### config.mk
export PLATFORM = asap7
export DESIGN_NAME = mem_exception_cp0
export DESIGN_NICKNAME = d
export VERILOG_FILES = /design/src/rtl/cp0_pkg.sv /design/src/rtl/exc_priority_enc.sv /design/src/rtl/mem_exception_cp0.sv
export SDC_FILE = /design/constraint.sdc
export NUM_CORES = 1
export LEC_CHECK = 0
export ABC_AREA = 1
export BUFFER_PORTS_ARGS = -buffer_cell BUFx4_ASAP7_75t_R
export CAP_MARGIN = 5
export CORE_ASPECT_RATIO = 1.1
export CORE_MARGIN = 1
export CORE_UTILIZATION = 48
export CORNER = TC
export DETAILED_ROUTE_END_ITERATION = 16
export PLACE_DENSITY = 0.8
export SLEW_MARGIN = 20
export SYNTH_ARGS = -nofsm -noshare
export SYNTH_HDL_FRONTEND = slang
export SYNTH_SLANG_ARGS = --single-unit
export TNS_END_PERCENT = 50
### constraint.sdc
# times in ps, capacitances in fF
create_clock -name clk -period 550 [get_ports clk]
set_clock_uncertainty 20 [all_clocks]
set_input_delay 55 -clock clk [delete_from_list [all_inputs] [get_ports clk]]
set_output_delay 55 -clock clk [all_outputs]
set_load 2 [all_outputs]
### src/rtl/cp0_pkg.sv
// Shared CP0 definitions: register indices, ExcCodes, exception-vector bit
// positions (also used by decode and the EX overflow stage) and field positions.
package cp0_pkg;

    localparam logic [4:0] CP0_BADVADDR = 5'd8;
    localparam logic [4:0] CP0_COUNT    = 5'd9;
    localparam logic [4:0] CP0_COMPARE  = 5'd11;
    localparam logic [4:0] CP0_STATUS   = 5'd12;
    localparam logic [4:0] CP0_CAUSE    = 5'd13;
    localparam logic [4:0] CP0_EPC      = 5'd14;

    localparam logic [4:0] EXC_INT  = 5'd0;
    localparam logic [4:0] EXC_ADEL = 5'd4;
    localparam logic [4:0] EXC_ADES = 5'd5;
    localparam logic [4:0] EXC_SYS  = 5'd8;
    localparam logic [4:0] EXC_BP   = 5'd9;
    localparam logic [4:0] EXC_RI   = 5'd10;
    localparam logic [4:0] EXC_OV   = 5'd12;

    localparam int EXV_FETCH_ADEL = 0;
    localparam int EXV_RI         = 1;
    localparam int EXV_SYS        = 2;
    localparam int EXV_BP         = 3;
    localparam int EXV_ERET       = 4;
    localparam int EXV_OV         = 5;
    localparam int EXV_LOAD_ADEL  = 6;
    localparam int EXV_STORE_ADES = 7;
    localparam int EXV_RSVD       = 8;
    localparam int EXV_WIDTH      = 9;

    localparam int STATUS_IE    = 0;
    localparam int STATUS_EXL   = 1;
    localparam int STATUS_IM_LO = 8;
    localparam int STATUS_BEV   = 22;
    localparam int CAUSE_EXC_LO = 2;
    localparam int CAUSE_IP_LO  = 8;
    localparam int CAUSE_TI     = 30;
    localparam int CAUSE_BD     = 31;

endpackage

### src/rtl/exc_priority_enc.sv
// Combinational exception prioritiser for the MEM slot: picks at most one
// exception (interrupt first) and reports an ERET only when nothing else fires.
module exc_priority_enc
    import cp0_pkg::*;
(
    input  logic                 in_valid,
    input  logic [EXV_WIDTH-1:0] in_except,
    input  logic                 int_pending,
    output logic                 take,
    output logic                 eret,
    output logic [4:0]           exc_code,
    output logic                 use_data_addr
);

    logic unused_rsvd;
    assign unused_rsvd = in_except[EXV_RSVD];

    always_comb begin
        take          = 1'b0;
        eret          = 1'b0;
        exc_code      = EXC_INT;
        use_data_addr = 1'b0;
        if (in_valid) begin
            take = 1'b1;
            if (int_pending)                      exc_code = EXC_INT;
            else if (in_except[EXV_FETCH_ADEL])   exc_code = EXC_ADEL;
            else if (in_except[EXV_RI])           exc_code = EXC_RI;
            else if (in_except[EXV_SYS])          exc_code = EXC_SYS;
            else if (in_except[EXV_BP])           exc_code = EXC_BP;
            else if (in_except[EXV_OV])           exc_code = EXC_OV;
            else if (in_except[EXV_LOAD_ADEL]) begin
                exc_code      = EXC_ADEL;
                use_data_addr = 1'b1;
            end else if (in_except[EXV_STORE_ADES]) begin
                exc_code      = EXC_ADES;
                use_data_addr = 1'b1;
            end else begin
                take = 1'b0;
                eret = in_except[EXV_ERET];
            end
        end
    end

endmodule

### src/rtl/mem_exception_cp0.sv
// MEM-stage exception commit plus CP0 register file (BadVAddr/Count/Compare/
// Status/Cause/EPC). Optional timer enabled by defining CP0_TIMER_EN.
module mem_exception_cp0
    import cp0_pkg::*;
#(
    parameter logic [31:0] EXC_VECTOR = 32'hBFC0_0380
) (
    input  logic                 clk,
    input  logic                 rst,
    input  logic                 in_valid,
    input  logic [EXV_WIDTH-1:0] in_except,
    input  logic [31:0]          in_pc,
    input  logic                 in_delay_slot,
    input  logic [31:0]          in_bad_vaddr,
    input  logic [5:0]           hw_int,
    input  logic                 mtc0_we,
    input  logic [4:0]           cp0_waddr,
    input  logic [31:0]          cp0_wdata,
    input  logic [4:0]           cp0_raddr,
    output logic [31:0]          cp0_rdata,
    output logic                 flush,
    output logic [31:0]          redirect_pc,
    output logic [31:0]          epc_o,
    output logic [31:0]          status_o,
    output logic [31:0]          cause_o
);

    logic [7:0]  status_im_reg;
    logic        status_exl_reg;
    logic        status_ie_reg;
    logic        cause_bd_reg;
    logic [1:0]  cause_ip_sw_reg;
    logic [5:0]  hw_int_reg;
    logic [4:0]  cause_exc_reg;
    logic [31:0] epc_reg;
    logic [31:0] badvaddr_reg;

    logic        ti_bit;
    logic [31:0] count_rd;
    logic [31:0] compare_rd;
    logic [7:0]  cause_ip;
    logic        int_pending;
    logic        enc_take;
    logic        enc_eret;
    logic [4:0]  exc_code;
    logic        use_data_addr;
    logic        take;
    logic        eret;
    logic        mtc0_ok;

    assign cause_ip    = {hw_int_reg[5] | ti_bit, hw_int_reg[4:0], cause_ip_sw_reg};
    assign int_pending = status_ie_reg & ~status_exl_reg & (|(cause_ip & status_im_reg));

    exc_priority_enc u_enc (
        .in_valid      (in_valid),
        .in_except     (in_except),
        .int_pending   (int_pending),
        .take          (enc_take),
        .eret          (enc_eret),
        .exc_code      (exc_code),
        .use_data_addr (use_data_addr)
    );

    // Reset kills the in-flight exception/ERET immediately, not at the next edge.
    assign take        = enc_take & ~rst;
    assign eret        = enc_eret & ~rst;
    assign mtc0_ok     = mtc0_we & ~take & ~eret;
    assign flush       = take | eret;
    assign redirect_pc = take ? EXC_VECTOR : (eret ? epc_reg : 32'd0);

    always_ff @(posedge clk or posedge rst) begin
        if (rst) begin
            status_im_reg   <= '0;
            status_exl_reg  <= 1'b0;
            status_ie_reg   <= 1'b0;
            cause_bd_reg    <= 1'b0;
            cause_ip_sw_reg <= '0;
            hw_int_reg      <= '0;
            cause_exc_reg   <= '0;
            epc_reg         <= '0;
            badvaddr_reg    <= '0;
        end else begin
            hw_int_reg <= hw_int;
            if (take) begin
                status_exl_reg <= 1'b1;
                cause_exc_reg  <= exc_code;
                // Nested exception keeps the original return point.
                if (!status_exl_reg) begin
                    epc_reg      <= in_delay_slot ? in_pc - 32'd4 : in_pc;
                    cause_bd_reg <= in_delay_slot;
                end
                if (exc_code == EXC_ADEL || exc_code == EXC_ADES)
                    badvaddr_reg <= use_data_addr ? in_bad_vaddr : in_pc;
            end else if (eret) begin
                status_exl_reg <= 1'b0;
            end else if (mtc0_ok) begin
                case (cp0_waddr)
                    CP0_STATUS: begin
                        status_im_reg  <= cp0_wdata[STATUS_IM_LO +: 8];
                        status_exl_reg <= cp0_wdata[STATUS_EXL];
                        status_ie_reg  <= cp0_wdata[STATUS_IE];
                    end
                    CP0_CAUSE: cause_ip_sw_reg <= cp0_wdata[CAUSE_IP_LO +: 2];
                    CP0_EPC:   epc_reg         <= cp0_wdata;
                    default: ;
                endcase
            end
        end
    end

`ifdef CP0_TIMER_EN
    logic [31:0] count_reg;
    logic [31:0] compare_reg;
    logic        cause_ti_reg;
    logic        toggle_reg;
    logic        count_wr;
    logic        compare_wr;

    assign count_wr   = mtc0_ok && cp0_waddr == CP0_COUNT;
    assign compare_wr = mtc0_ok && cp0_waddr == CP0_COMPARE;

    always_ff @(posedge clk or posedge rst) begin
        if (rst) begin
            count_reg    <= '0;
            compare_reg  <= '0;
            cause_ti_reg <= 1'b0;
            toggle_reg   <= 1'b0;
        end else begin
            toggle_reg <= ~toggle_reg;
            if (count_wr)        count_reg <= cp0_wdata;
            else if (toggle_reg) count_reg <= count_reg + 32'd1;
            if (compare_wr) begin
                compare_reg  <= cp0_wdata;
                cause_ti_reg <= 1'b0;
            end else if (toggle_reg && !count_wr && (count_reg + 32'd1) == compare_reg) begin
                cause_ti_reg <= 1'b1;
            end
        end
    end

    assign ti_bit     = cause_ti_reg;
    assign count_rd   = count_reg;
    assign compare_rd = compare_reg;
`else
    assign ti_bit     = 1'b0;
    assign count_rd   = 32'd0;
    assign compare_rd = 32'd0;
`endif

    always_comb begin
        status_o                          = '0;
        status_o[STATUS_BEV]              = 1'b1;
        status_o[STATUS_IM_LO +: 8]       = status_im_reg;
        status_o[STATUS_EXL]              = status_exl_reg;
        status_o[STATUS_IE]               = status_ie_reg;
        cause_o                           = '0;
        cause_o[CAUSE_BD]                 = cause_bd_reg;
        cause_o[CAUSE_TI]                 = ti_bit;
        cause_o[CAUSE_IP_LO +: 8]         = cause_ip;
        cause_o[CAUSE_EXC_LO +: 5]        = cause_exc_reg;
    end

    assign epc_o = epc_reg;

    always_comb begin
        cp0_rdata = 32'd0;
        case (cp0_raddr)
            CP0_BADVADDR: cp0_rdata = badvaddr_reg;
            CP0_COUNT:    cp0_rdata = count_rd;
            CP0_COMPARE:  cp0_rdata = compare_rd;
            CP0_STATUS:   cp0_rdata = status_o;
            CP0_CAUSE:    cp0_rdata = cause_o;
            CP0_EPC:      cp0_rdata = epc_reg;
            default:      cp0_rdata = 32'd0;
        endcase
    end

endmodule

==> impl_metrics.tcl, run 1 <==
set metrics [dict create \
    r2r_cells 10 \
    ys_warn_count 1 \
    drtIter0Drc 176 \
    grt_max_degree 88 \
    area_growth_pct 28.1 \
    grt.total_usage_pct 12.6 \
    fmax_mhz 2100 \
    r2r_setup_slack_ps 113 \
    drv_slew 0 \
    hold_viol 3 \
    drv_cap 0 \
    grt_pass1_vias 8629 \
    final.setup.worst_slack_ps 74.0 \
    ioPinCount 287 \
    ctsResizeCount 0 \
    fill_cells 1293 \
    cts_tree "done" \
    wl_um 3020 \
    via_count 9145 \
    place_congestion 0.589 \
    hold_path_class "in -> async" \
    rows 57 \
    grt_overflow 0 \
    avgSynthCellArea_um2 0.116 \
    period_share_pct 86.5 \
    ant_nets 0 \
    fin_total_pwr_w 0.000699 \
    final_nets 1358 \
    firstDrtPassIters 4 \
    htreeDepth 3 \
    cp.arrival_ps 401 \
    wl_m4_um 345 \
    dp_hpwl_um 2310 \
    setup_viol 0 \
    grt_pass1_wl_um 4500 \
    wl_per_cell_um 2.23 \
    ys_ff_latch 87 \
    diodes 0 \
    status "finished with violations" \
    cts_buffers 9 \
    final_common_cell "BUFx4" \
    cts.clk_slew.worst_paths_ps 27 \
    most-common-layout-cells "BUFx4 (253), INVx1 (144), OAI21x1 (106), NAND2x1 (91)" \
    required_ps 475 \
    clockBufferDepth 2 \
    worst_setup_path_end_kind "output pin" \
    violations "hold timing" \
    die_w_um 16.2 \
    relSlewSlack_pct 10.7 \
    grt_setup_unrepaired "no" \
    tightest_slew_ps 286 \
    drive_gt1_share_pct 32.5 \
    crit_fanout 21 \
    ir_drop_mv 1.65 \
    postCtsSetupRepairBufs 0 \
    seq_area_frac_synth_pct 31.0 \
    synth_cell_types 32 \
    io_buffers 244 \
    die_area_um2 285 \
    path_class "reg -> out" \
    finalSetupTns_ps 0 \
    cts-root-buf "BUFx4" \
    synth_area_um2 106 \
    initial_core_util_pct 48.9 \
    insertion_delay_ps 67 \
    r2r-start "status_im_reg[7]$_DFFE_PP0P_" \
    pwr_density_cell_mw_per_mm2 5130 \
    hold_buffers 14 \
    core-area_um2 218 \
    syn-instance-count 920 \
    pre_cts_slack_ps 98.1 \
    r2r_end "badvaddr_reg[27]$_DFFE_PP0P_" \
    period_needed_ps 476 \
    m2_length_um 998 \
    clock_sinks 87 \
    hold-worst-slack_ps -5.42 \
    vias_per_cell 6.77 \
    die_h_um 17.6 \
    drc_errors 0 \
    critPathLaunchType "flip-flop" \
    wl_m3_um 1450 \
    leakage_nw 106 \
]
==> cells in the mapped netlist (all sizes together) <==
| library cell | n | area share [%] |
|---|---|---|
| AND2 | 76 | 6.2 |
| AND3 | 50 | 4.1 |
| AND4 | 3 | 0.29 |
| AND5 | 3 | 0.33 |
| AO21 | 48 | 3.9 |
| AO22 | 13 | 1.6 |
| AO221 | 9 | 1.2 |
| AO32 | 18 | 2.0 |
| AOI21 | 12 | 1.3 |
| BUF | 95 | 7.3 |
| DFFASRHQN | 87 | 31 |
| INV | 148 | 6.1 |
| NAND2 | 93 | 7.8 |
| NAND3 | 9 | 1.4 |
| NOR2 | 88 | 7.2 |
| NOR3 | 4 | 0.60 |
| OA21 | 19 | 1.8 |
| OA211 | 1 | 0.11 |
| OAI21 | 106 | 12 |
| OAI22 | 2 | 0.27 |
| OR2 | 1 | 0.082 |
| OR3 | 18 | 1.5 |
| OR4 | 2 | 0.19 |
| TIEHI | 1 | 0.041 |
| TIELO | 1 | 0.041 |
| XNOR2 | 4 | 0.60 |
| XOR2 | 9 | 1.4 |
==> routing by layer <==
metal  up-vias  share of wire (%)  GRT usage (%)
M2        4817                 33           26.8
M6           0                  0              0
M7           -                  0              0
M3         720                 48           25.8
M1        3412                  -              -
M4         196                 11           3.31
M5           0                7.5           5.98
==> how the worst max path moves through the flow <==
stage                                            start               endpoint  slack (ps)  cells after the start
after global routing      status_im_reg[7]$_DFFE_PP0P_        redirect_pc[20]          52                      7
after global placement                             rst  epc_o[18]$_DFFE_PP0P_         101                      8
final                          hw_int_reg[5]$_DFF_PP0_        redirect_pc[20]          74                      7
after floorplan                                    rst   epc_o[0]$_DFFE_PP0P_         113                      8
after detailed placement                           rst   epc_o[4]$_DFFE_PP0P_          98                      8
after CTS                 status_im_reg[5]$_DFFE_PP0P_        redirect_pc[13]          73                      7
==> cells by family after synthesis <==
family / count (synthesis) / share of synthesized area, %
simple gates: 347 / 29.7
compound gates: 228 / 23.9
buf+inv: 243 / 13.4
flops: 87 / 31.0
xor+xnor: 13 / 1.96
other cells: 2 / 0.0822
==> report_power, final <==
part | switching (W) | leakage, nW | internal, W
clock | 0.0000676 | 2.07 | 0.0000485
sequential | 0.0000206 | 14.8 | 0.000230
combinational | 0.000186 | 89.3 | 0.000146
==> cell type report <==
cell class              count  area (um2)  share of cell area [%]
clock buffers              12        1.37                    1.01
clock inverters             4       0.335                   0.246
inverters                 148        6.55                    4.80
multi-input cells         588        59.1                    43.3
flip-flops and latches     87        33.0                    24.2
well taps                 114        3.32                    2.44
tie cells                 128        5.60                    4.11
repair buffers            270        27.1                    19.9
==> stage by stage <==
stage	util [%]	instance area, um2	std cells
floorplan	-	112	1046
global placement	61.4	134	1321
detailed placement	61.4	134	1321
CTS	62.6	136	1351
global route	62.6	136	1351
finish	62.6	136	1351
==> critical path, stage by stage, from the launching register on <==
cell,delay (ps)
DFFASRHQNx1,74
NOR2x1,21
NOR2x1,16
NAND2x1,14
OAI21x1,28
AND3x1,104
AND2x2,44
BUFx4,26
Note: power is estimated with default switching activity, not from simulation.
==> run 2, diff against run 1 <==
--- a/config.mk
+++ b/config.mk
@@ -8,14 +8,16 @@
 export ABC_AREA = 1
 export BUFFER_PORTS_ARGS = -buffer_cell BUFx4_ASAP7_75t_R
 export CAP_MARGIN = 5
-export CORE_ASPECT_RATIO = 1.1
+export CORE_ASPECT_RATIO = 1.25
 export CORE_MARGIN = 1
-export CORE_UTILIZATION = 48
+export CORE_UTILIZATION = 47
 export CORNER = TC
 export DETAILED_ROUTE_END_ITERATION = 16
-export PLACE_DENSITY = 0.8
+export PLACE_DENSITY = 0.79
 export SLEW_MARGIN = 20
 export SYNTH_ARGS = -nofsm -noshare
 export SYNTH_HDL_FRONTEND = slang
+export SYNTH_HIERARCHICAL = 1
+export SYNTH_MINIMUM_KEEP_SIZE = 0
 export SYNTH_SLANG_ARGS = --single-unit
 export TNS_END_PERCENT = 50
==> impl_metrics.tcl, run 2 <==
set metrics [dict create \
    m2_length_um 949 \
    final_nets 1332 \
    worst_setup_path_end_kind "output pin" \
    wl_m3_um 1380 \
    via_count 8855 \
    wl_um 2920 \
    avgSynthCellArea_um2 0.119 \
    htreeDepth 3 \
    leakage_nw 108 \
    drtIter0Drc 180 \
    switching_share_pct 37.9 \
    synth.most_common_cell "INVx1" \
    cts_tree "done" \
    grt_max_degree 67 \
    seq_area_frac_synth_pct 32.6 \
    drive_gt1_share_pct 32.2 \
    core-area_um2 213 \
    vias_per_cell 6.65 \
    most-common-layout-cells "BUFx4 (254), INVx1 (139), NOR2x1 (104), NAND2x1 (91), TIEHIx1 (89)" \
    setup_viol 0 \
    grt_overflow 0 \
    fmax_mhz 1880 \
    p_int_w 0.000383 \
    synth_area_um2 102 \
    synth.area.top_cells "DFFASRHQNx1 (33%), NOR2x1 (9.0%), NAND2x1 (7.8%)" \
    ant_nets 0 \
    grt.total_usage_pct 12.3 \
    place_congestion 0.592 \
    hold_path_class "in -> reg" \
    ir_drop_mv 1.51 \
    pwr_density_cell_mw_per_mm2 4530 \
    diodes 0 \
    clock_sinks 88 \
    pwr-share-clk_pct 19.4 \
    io_buffers 245 \
    hold_start "in_pc[16]" \
    drv_slew 0 \
    final_common_cell "BUFx4" \
    area_growth_pct 32.8 \
    rows 60 \
    r2r-start "status_im_reg[7]$_DFFE_PP0P_" \
    required_ps 475 \
    ys.flop_type "DFFASRHQNx1" \
    critPathLaunch "status_im_reg[7]$_DFFE_PP0P_" \
    critPathLaunchType "flip-flop" \
    p_comb_share_pct 42.2 \
    cts_buffers 9 \
    grt_pass1_wl_um 4360 \
    relSlewSlack_pct 32.2 \
    synth_cell_types 40 \
    die_area_um2 281 \
    final.setup.worst_slack_ps 17.9 \
    p_switching_w 0.000233 \
    wl_m4_um 386 \
    fill_cells 1219 \
    hold_viol 0 \
    ioPinCount 287 \
    clockBufferDepth 2 \
    dp_hpwl_um 2310 \
    firstDrtPassIters 4 \
    drv_cap 0 \
    ys_ff_latch 88 \
    pwr-share-seq_pct 38.4 \
    syn-instance-count 863 \
    finalSetupTns_ps 0 \
    crit_fanout 28 \
    pre_cts_slack_ps 57.6 \
    tightest_slew_ps 217 \
    synth_top_area_share_pct 32.6 \
    die_w_um 15.2 \
    r2r_setup_slack_ps 38 \
    cp.arrival_ps 457 \
    wl_per_cell_um 2.19 \
    ys_warn_count 33 \
    cts.clk_slew.worst_paths_ps 31 \
    initial_core_util_pct 48.2 \
    period_share_pct 96.7 \
    die_h_um 18.5 \
    drc_errors 0 \
    grt_pass1_vias 8411 \
    cts-root-buf "BUFx4" \
    synth_top_area_cell "DFFASRHQNx1" \
    synth_common_cells "INVx1 (140), NOR2x1 (105), NAND2x1 (91)" \
    status "finished clean" \
    path_class "reg -> out" \
    synth-async-reset-ratio_pct 100 \
    insertion_delay_ps 68 \
    grt_setup_unrepaired "no" \
    period_needed_ps 532 \
]
## run 2: cell count changes in the layout (fill, tap and decap cells not counted), moves of 6 or more
| cell | before | now |
|---|---|---|
| NOR2x2 | 0 | 6 |
| OAI21x1 | 106 | 49 |
| AO21x1 | 48 | 81 |
| AND3x1 | 50 | 38 |
| BUFx2 | 15 | 30 |
| OR3x1 | 18 | 7 |
| AND2x2 | 76 | 26 |
| AO22x1 | 13 | 7 |
| OA21x2 | 19 | 31 |
| AOI22x1 | 0 | 7 |
| AOI211x1 | 0 | 15 |
| AOI21x1 | 12 | 20 |
| NOR2x1 | 88 | 104 |
## run 2: cell type report
| class | count | area, um2 | share of cell area (%) |
|---|---|---|---|
| Clock buffer | 10 | 1.12 | 0.826 |
| Tap cell | 120 | 3.50 | 2.57 |
| Inverter | 145 | 6.49 | 4.77 |
| Clock inverter | 6 | 1.02 | 0.751 |
| Sequential cell | 88 | 33.4 | 24.5 |
| Timing Repair Buffer | 289 | 28.9 | 21.2 |
| Tie cell | 129 | 5.64 | 4.15 |
| Multi-Input combinational cell | 544 | 56.0 | 41.2 |
## run 2: repair_timing
action	4_1_cts	5_1_grt
setup buffers	0	0
endpoints found under the hold margin	44	0
endpoints found under the setup margin	0	10
resized for setup	0	2
hold buffers	30	0
## run 2: cells by family after synthesis
| logic type | Yosys count | share of synthesized area (%) |
|---|---|---|
| simple gates | 295 | 27.0 |
| compound gates | 242 | 26.5 |
| buf+inv | 228 | 12.7 |
| flops | 88 | 32.6 |
| xor+xnor | 7 | 1.10 |
| other cells | 3 | 0.128 |
## run 2: worst max-delay path, stage by stage, from the launching register on
cell	delay [ps]
DFFASRHQNx1	66
INVx1	18
AO22x1	30
AO221x1	33
OA21x2	32
NOR2x1	21
AND3x1	29
AND2x4	19
INVx1	13
NOR2x2	21
BUFx10	34
AND3x1	32
BUFx4	26
## run 2: routing by layer
metal,global-route usage [%],up-vias,part of all wire (%)
M6,0,0,0
M7,0,-,0
M2,26.1,4687,33
M4,4.39,160,13
M3,24.7,694,47
M1,-,3314,-
M5,5.35,0,7.0
## run 2: power groups by stage
| stage | sequential, W | combinational [W] | clock, W |
|---|---|---|---|
| 2_1_floorplan | 0.000239 | 0.000166 | 0 |
| 3_3_place_gp | 0.000241 | 0.000253 | 0 |
| 3_5_place_dp | 0.000242 | 0.000255 | 0 |
| 4_1_cts | 0.000237 | 0.000260 | 0.000119 |
| 5_1_grt | 0.000239 | 0.000272 | 0.000125 |
| 6_report | 0.000237 | 0.000260 | 0.000120 |
## run 2: worst paths after layout
path,endpoint,depth (start not counted)
setup / recovery,redirect_pc[30],12
hold / removal,epc_o[16]$_DFFE_PP0P_,4
setup reg to reg,epc_o[11]$_DFFE_PP0P_,16
hold reg to reg,cause_exc_reg[2]$_DFFE_PP0P_,1
max in group asynchronous,badvaddr_reg[14]$_DFFE_PP0P_,4
min in group asynchronous,badvaddr_reg[1]$_DFFE_PP0P_,3
## run 2: per-stage QoR
stage	util (%)	power (W)	hold WS (ps)	cells	area (um2)
detailed placement	61.9	0.000497	37.5	1285	132
global route	64.0	0.000636	1.37	1331	136
finish	64.0	0.000616	3.67	1331	136
CTS	63.9	0.000616	3.06	1331	136
floorplan	-	0.000405	24.6	989	108
global placement	61.9	0.000494	36.7	1285	132
==> run 3, diff against run 2 <==
--- a/config.mk
+++ b/config.mk
@@ -10,10 +10,9 @@
 export CAP_MARGIN = 5
 export CORE_ASPECT_RATIO = 1.25
 export CORE_MARGIN = 1
-export CORE_UTILIZATION = 47
+export CORE_UTILIZATION = 30
 export CORNER = TC
 export DETAILED_ROUTE_END_ITERATION = 16
-export PLACE_DENSITY = 0.79
 export SLEW_MARGIN = 20
 export SYNTH_ARGS = -nofsm -noshare
 export SYNTH_HDL_FRONTEND = slang
==> constraint.sdc (replaced) <==
# times in ps, capacitances in fF
create_clock -name clk -period 570 [get_ports clk]
set_clock_uncertainty 20 [all_clocks]
set_input_delay 57 -clock clk [delete_from_list [all_inputs] [get_ports clk]]
set_output_delay 57 -clock clk [all_outputs]
set_load 2 [all_outputs]
==> impl_metrics.tcl, run 3 (synthesized netlist as in run 2, its figures left out) <==
set metrics [dict create \
    grt_max_degree 65 \
    cts_tree "done" \
    fmax_mhz 1830 \
    cts-root-buf "BUFx4" \
    drv_cap 0 \
    tightest_slew_ps 203 \
    fin_total_pwr_w 0.000587 \
    io_buffers 245 \
    pwr-share-clk_pct 18.4 \
    setup_viol 0 \
    area_growth_pct 33.2 \
    core-area_um2 338 \
    firstDrtPassIters 4 \
    dp_hpwl_um 2630 \
    pwr-share-seq_pct 38.9 \
    required_ps 493 \
    die_w_um 18.5 \
    switching_share_pct 38.2 \
    grt_overflow 0 \
    hold-worst-slack_ps 4.63 \
    clockBufferDepth 2 \
    leakage_nw 107 \
    insertion_delay_ps 69 \
    hold_viol 0 \
    final_area_um2 136 \
    period_share_pct 96.0 \
    grt_setup_unrepaired "no" \
    drtIter0Drc 150 \
    final_nets 1335 \
    status "finished clean" \
    die_area_um2 420 \
    period_needed_ps 547 \
    relSlewSlack_pct 36.5 \
    cts.clk_slew.worst_paths_ps 31 \
    placed_area_um2 132 \
    final_common_cell "BUFx4" \
    cts_buffers 9 \
    grt.total_usage_pct 9.44 \
    p_switching_w 0.000224 \
    ant_nets 0 \
    most-common-layout-cells "BUFx4 (254), INVx1 (138), NOR2x1 (105), NAND2x1 (91), TIEHIx1 (89)" \
    worst_setup_path_end_kind "output pin" \
    seq_area_um2 33.4 \
    grt_pass1_wl_um 4820 \
    die_h_um 22.7 \
    pwr_density_cell_mw_per_mm2 4310 \
    drc_errors 0 \
    wl_per_cell_um 2.43 \
    cp.arrival_ps 470 \
    p_comb_share_pct 42.7 \
    critPathLaunchType "flip-flop" \
    drive_gt1_share_pct 32.4 \
    multi_input_area_um2 55.9 \
    fill_cells 1867 \
    place_congestion 0.551 \
    vias_per_cell 6.50 \
    drv_slew 0 \
    p_int_w 0.000363 \
    fin_util_pct 40.3 \
    htreeDepth 3 \
    path_class "reg -> out" \
    ir_drop_mv 1.45 \
    wl_um 3320 \
    rows 76 \
    ioPinCount 287 \
    crit_fanout 26 \
    diodes 0 \
    hold_path_class "in -> reg" \
    finalSetupTns_ps 0 \
    clock_sinks 88 \
    initial_core_util_pct 30.3 \
    grt_pass1_vias 8373 \
    via_count 8874 \
]
==> run 3: per-layer routing <==
layer / GRT usage (%) / share of wire (%) / vias to the layer above / wire length (um)
M6: 0 / 0 / 0 / 0
M2: 20.2 / 37 / 4793 / 1220
M5: 3.36 / 5.4 / 0 / 180
M7: 0 / 0 / - / 0
M1: - / - / 3320 / -
M3: 18.8 / 47 / 615 / 1560
M4: 3.87 / 11 / 146 / 367
==> run 3: worst max-delay path: stages (launching register included) <==
cell and delay, ps:
DFFASRHQNx1 68, INVx1 17, AO22x1 30, AO221x1 33, OA21x2 31, NOR2x1 21
AOI21x1 23, INVx2 16, BUFx4f 30, NOR2x2 22, BUFx6f 30, AO21x1 33
BUFx4 28
==> run 3: final timing paths <==
kind	startpoint	to	slack, ps	cells after the start
min in group asynchronous	rst	cause_exc_reg[0]$_DFFE_PP0P_	13	3
max in group asynchronous	rst	epc_o[17]$_DFFE_PP0P_	366	4
worst min register to register	cause_exc_reg[2]$_DFFE_PP0P_	cause_exc_reg[2]$_DFFE_PP0P_	36	1
worst max-delay path	status_im_reg[6]$_DFFE_PP0P_	redirect_pc[22]	23	12
worst min-delay path	hw_int[4]	hw_int_reg[4]$_DFF_PP0_	5	3
worst max register to register	status_im_reg[7]$_DFFE_PP0P_	badvaddr_reg[18]$_DFFE_PP0P_	46	15
==> run 3: final cells by class <==
type / count / area share, %
clock buffer: 10 / 0.727
clock inverter: 6 / 0.396
inverter: 145 / 4.77
multi-input combinational: 544 / 41.0
sequential: 88 / 24.5
tap: 152 / 3.25
tie: 129 / 4.14
timing repair buffer: 292 / 21.2
==> run 3: through the flow <==
| stage | worst slack [ps] | std cells |
|---|---|---|
| floorplan | 119 | 989 |
| global placement | 64.8 | 1319 |
| detailed placement | 59.8 | 1319 |
| CTS | 16.7 | 1366 |
| global route | 1.75 | 1366 |
| finish | 22.9 | 1366 |
==> run 3: power groups by stage <==
stage | combinational, W | sequential (W) | clock (W)
after floorplan | 0.000160 | 0.000231 | 0
after global placement | 0.000246 | 0.000233 | 0
after detailed placement | 0.000248 | 0.000233 | 0
after CTS | 0.000253 | 0.000229 | 0.000110
after global routing | 0.000264 | 0.000230 | 0.000114
final | 0.000251 | 0.000228 | 0.000108
==> run 3: timing repair <==
item | in CTS | in global routing
setup buffers | 1 | 0
hold buffers | 30 | 0
pin swaps | 1 | 0
setup endpoints to repair | 12 | 4
gates cloned | 0 | 0
gates resized for setup | 8 | 1
endpoints found under the hold margin | 34 | 0
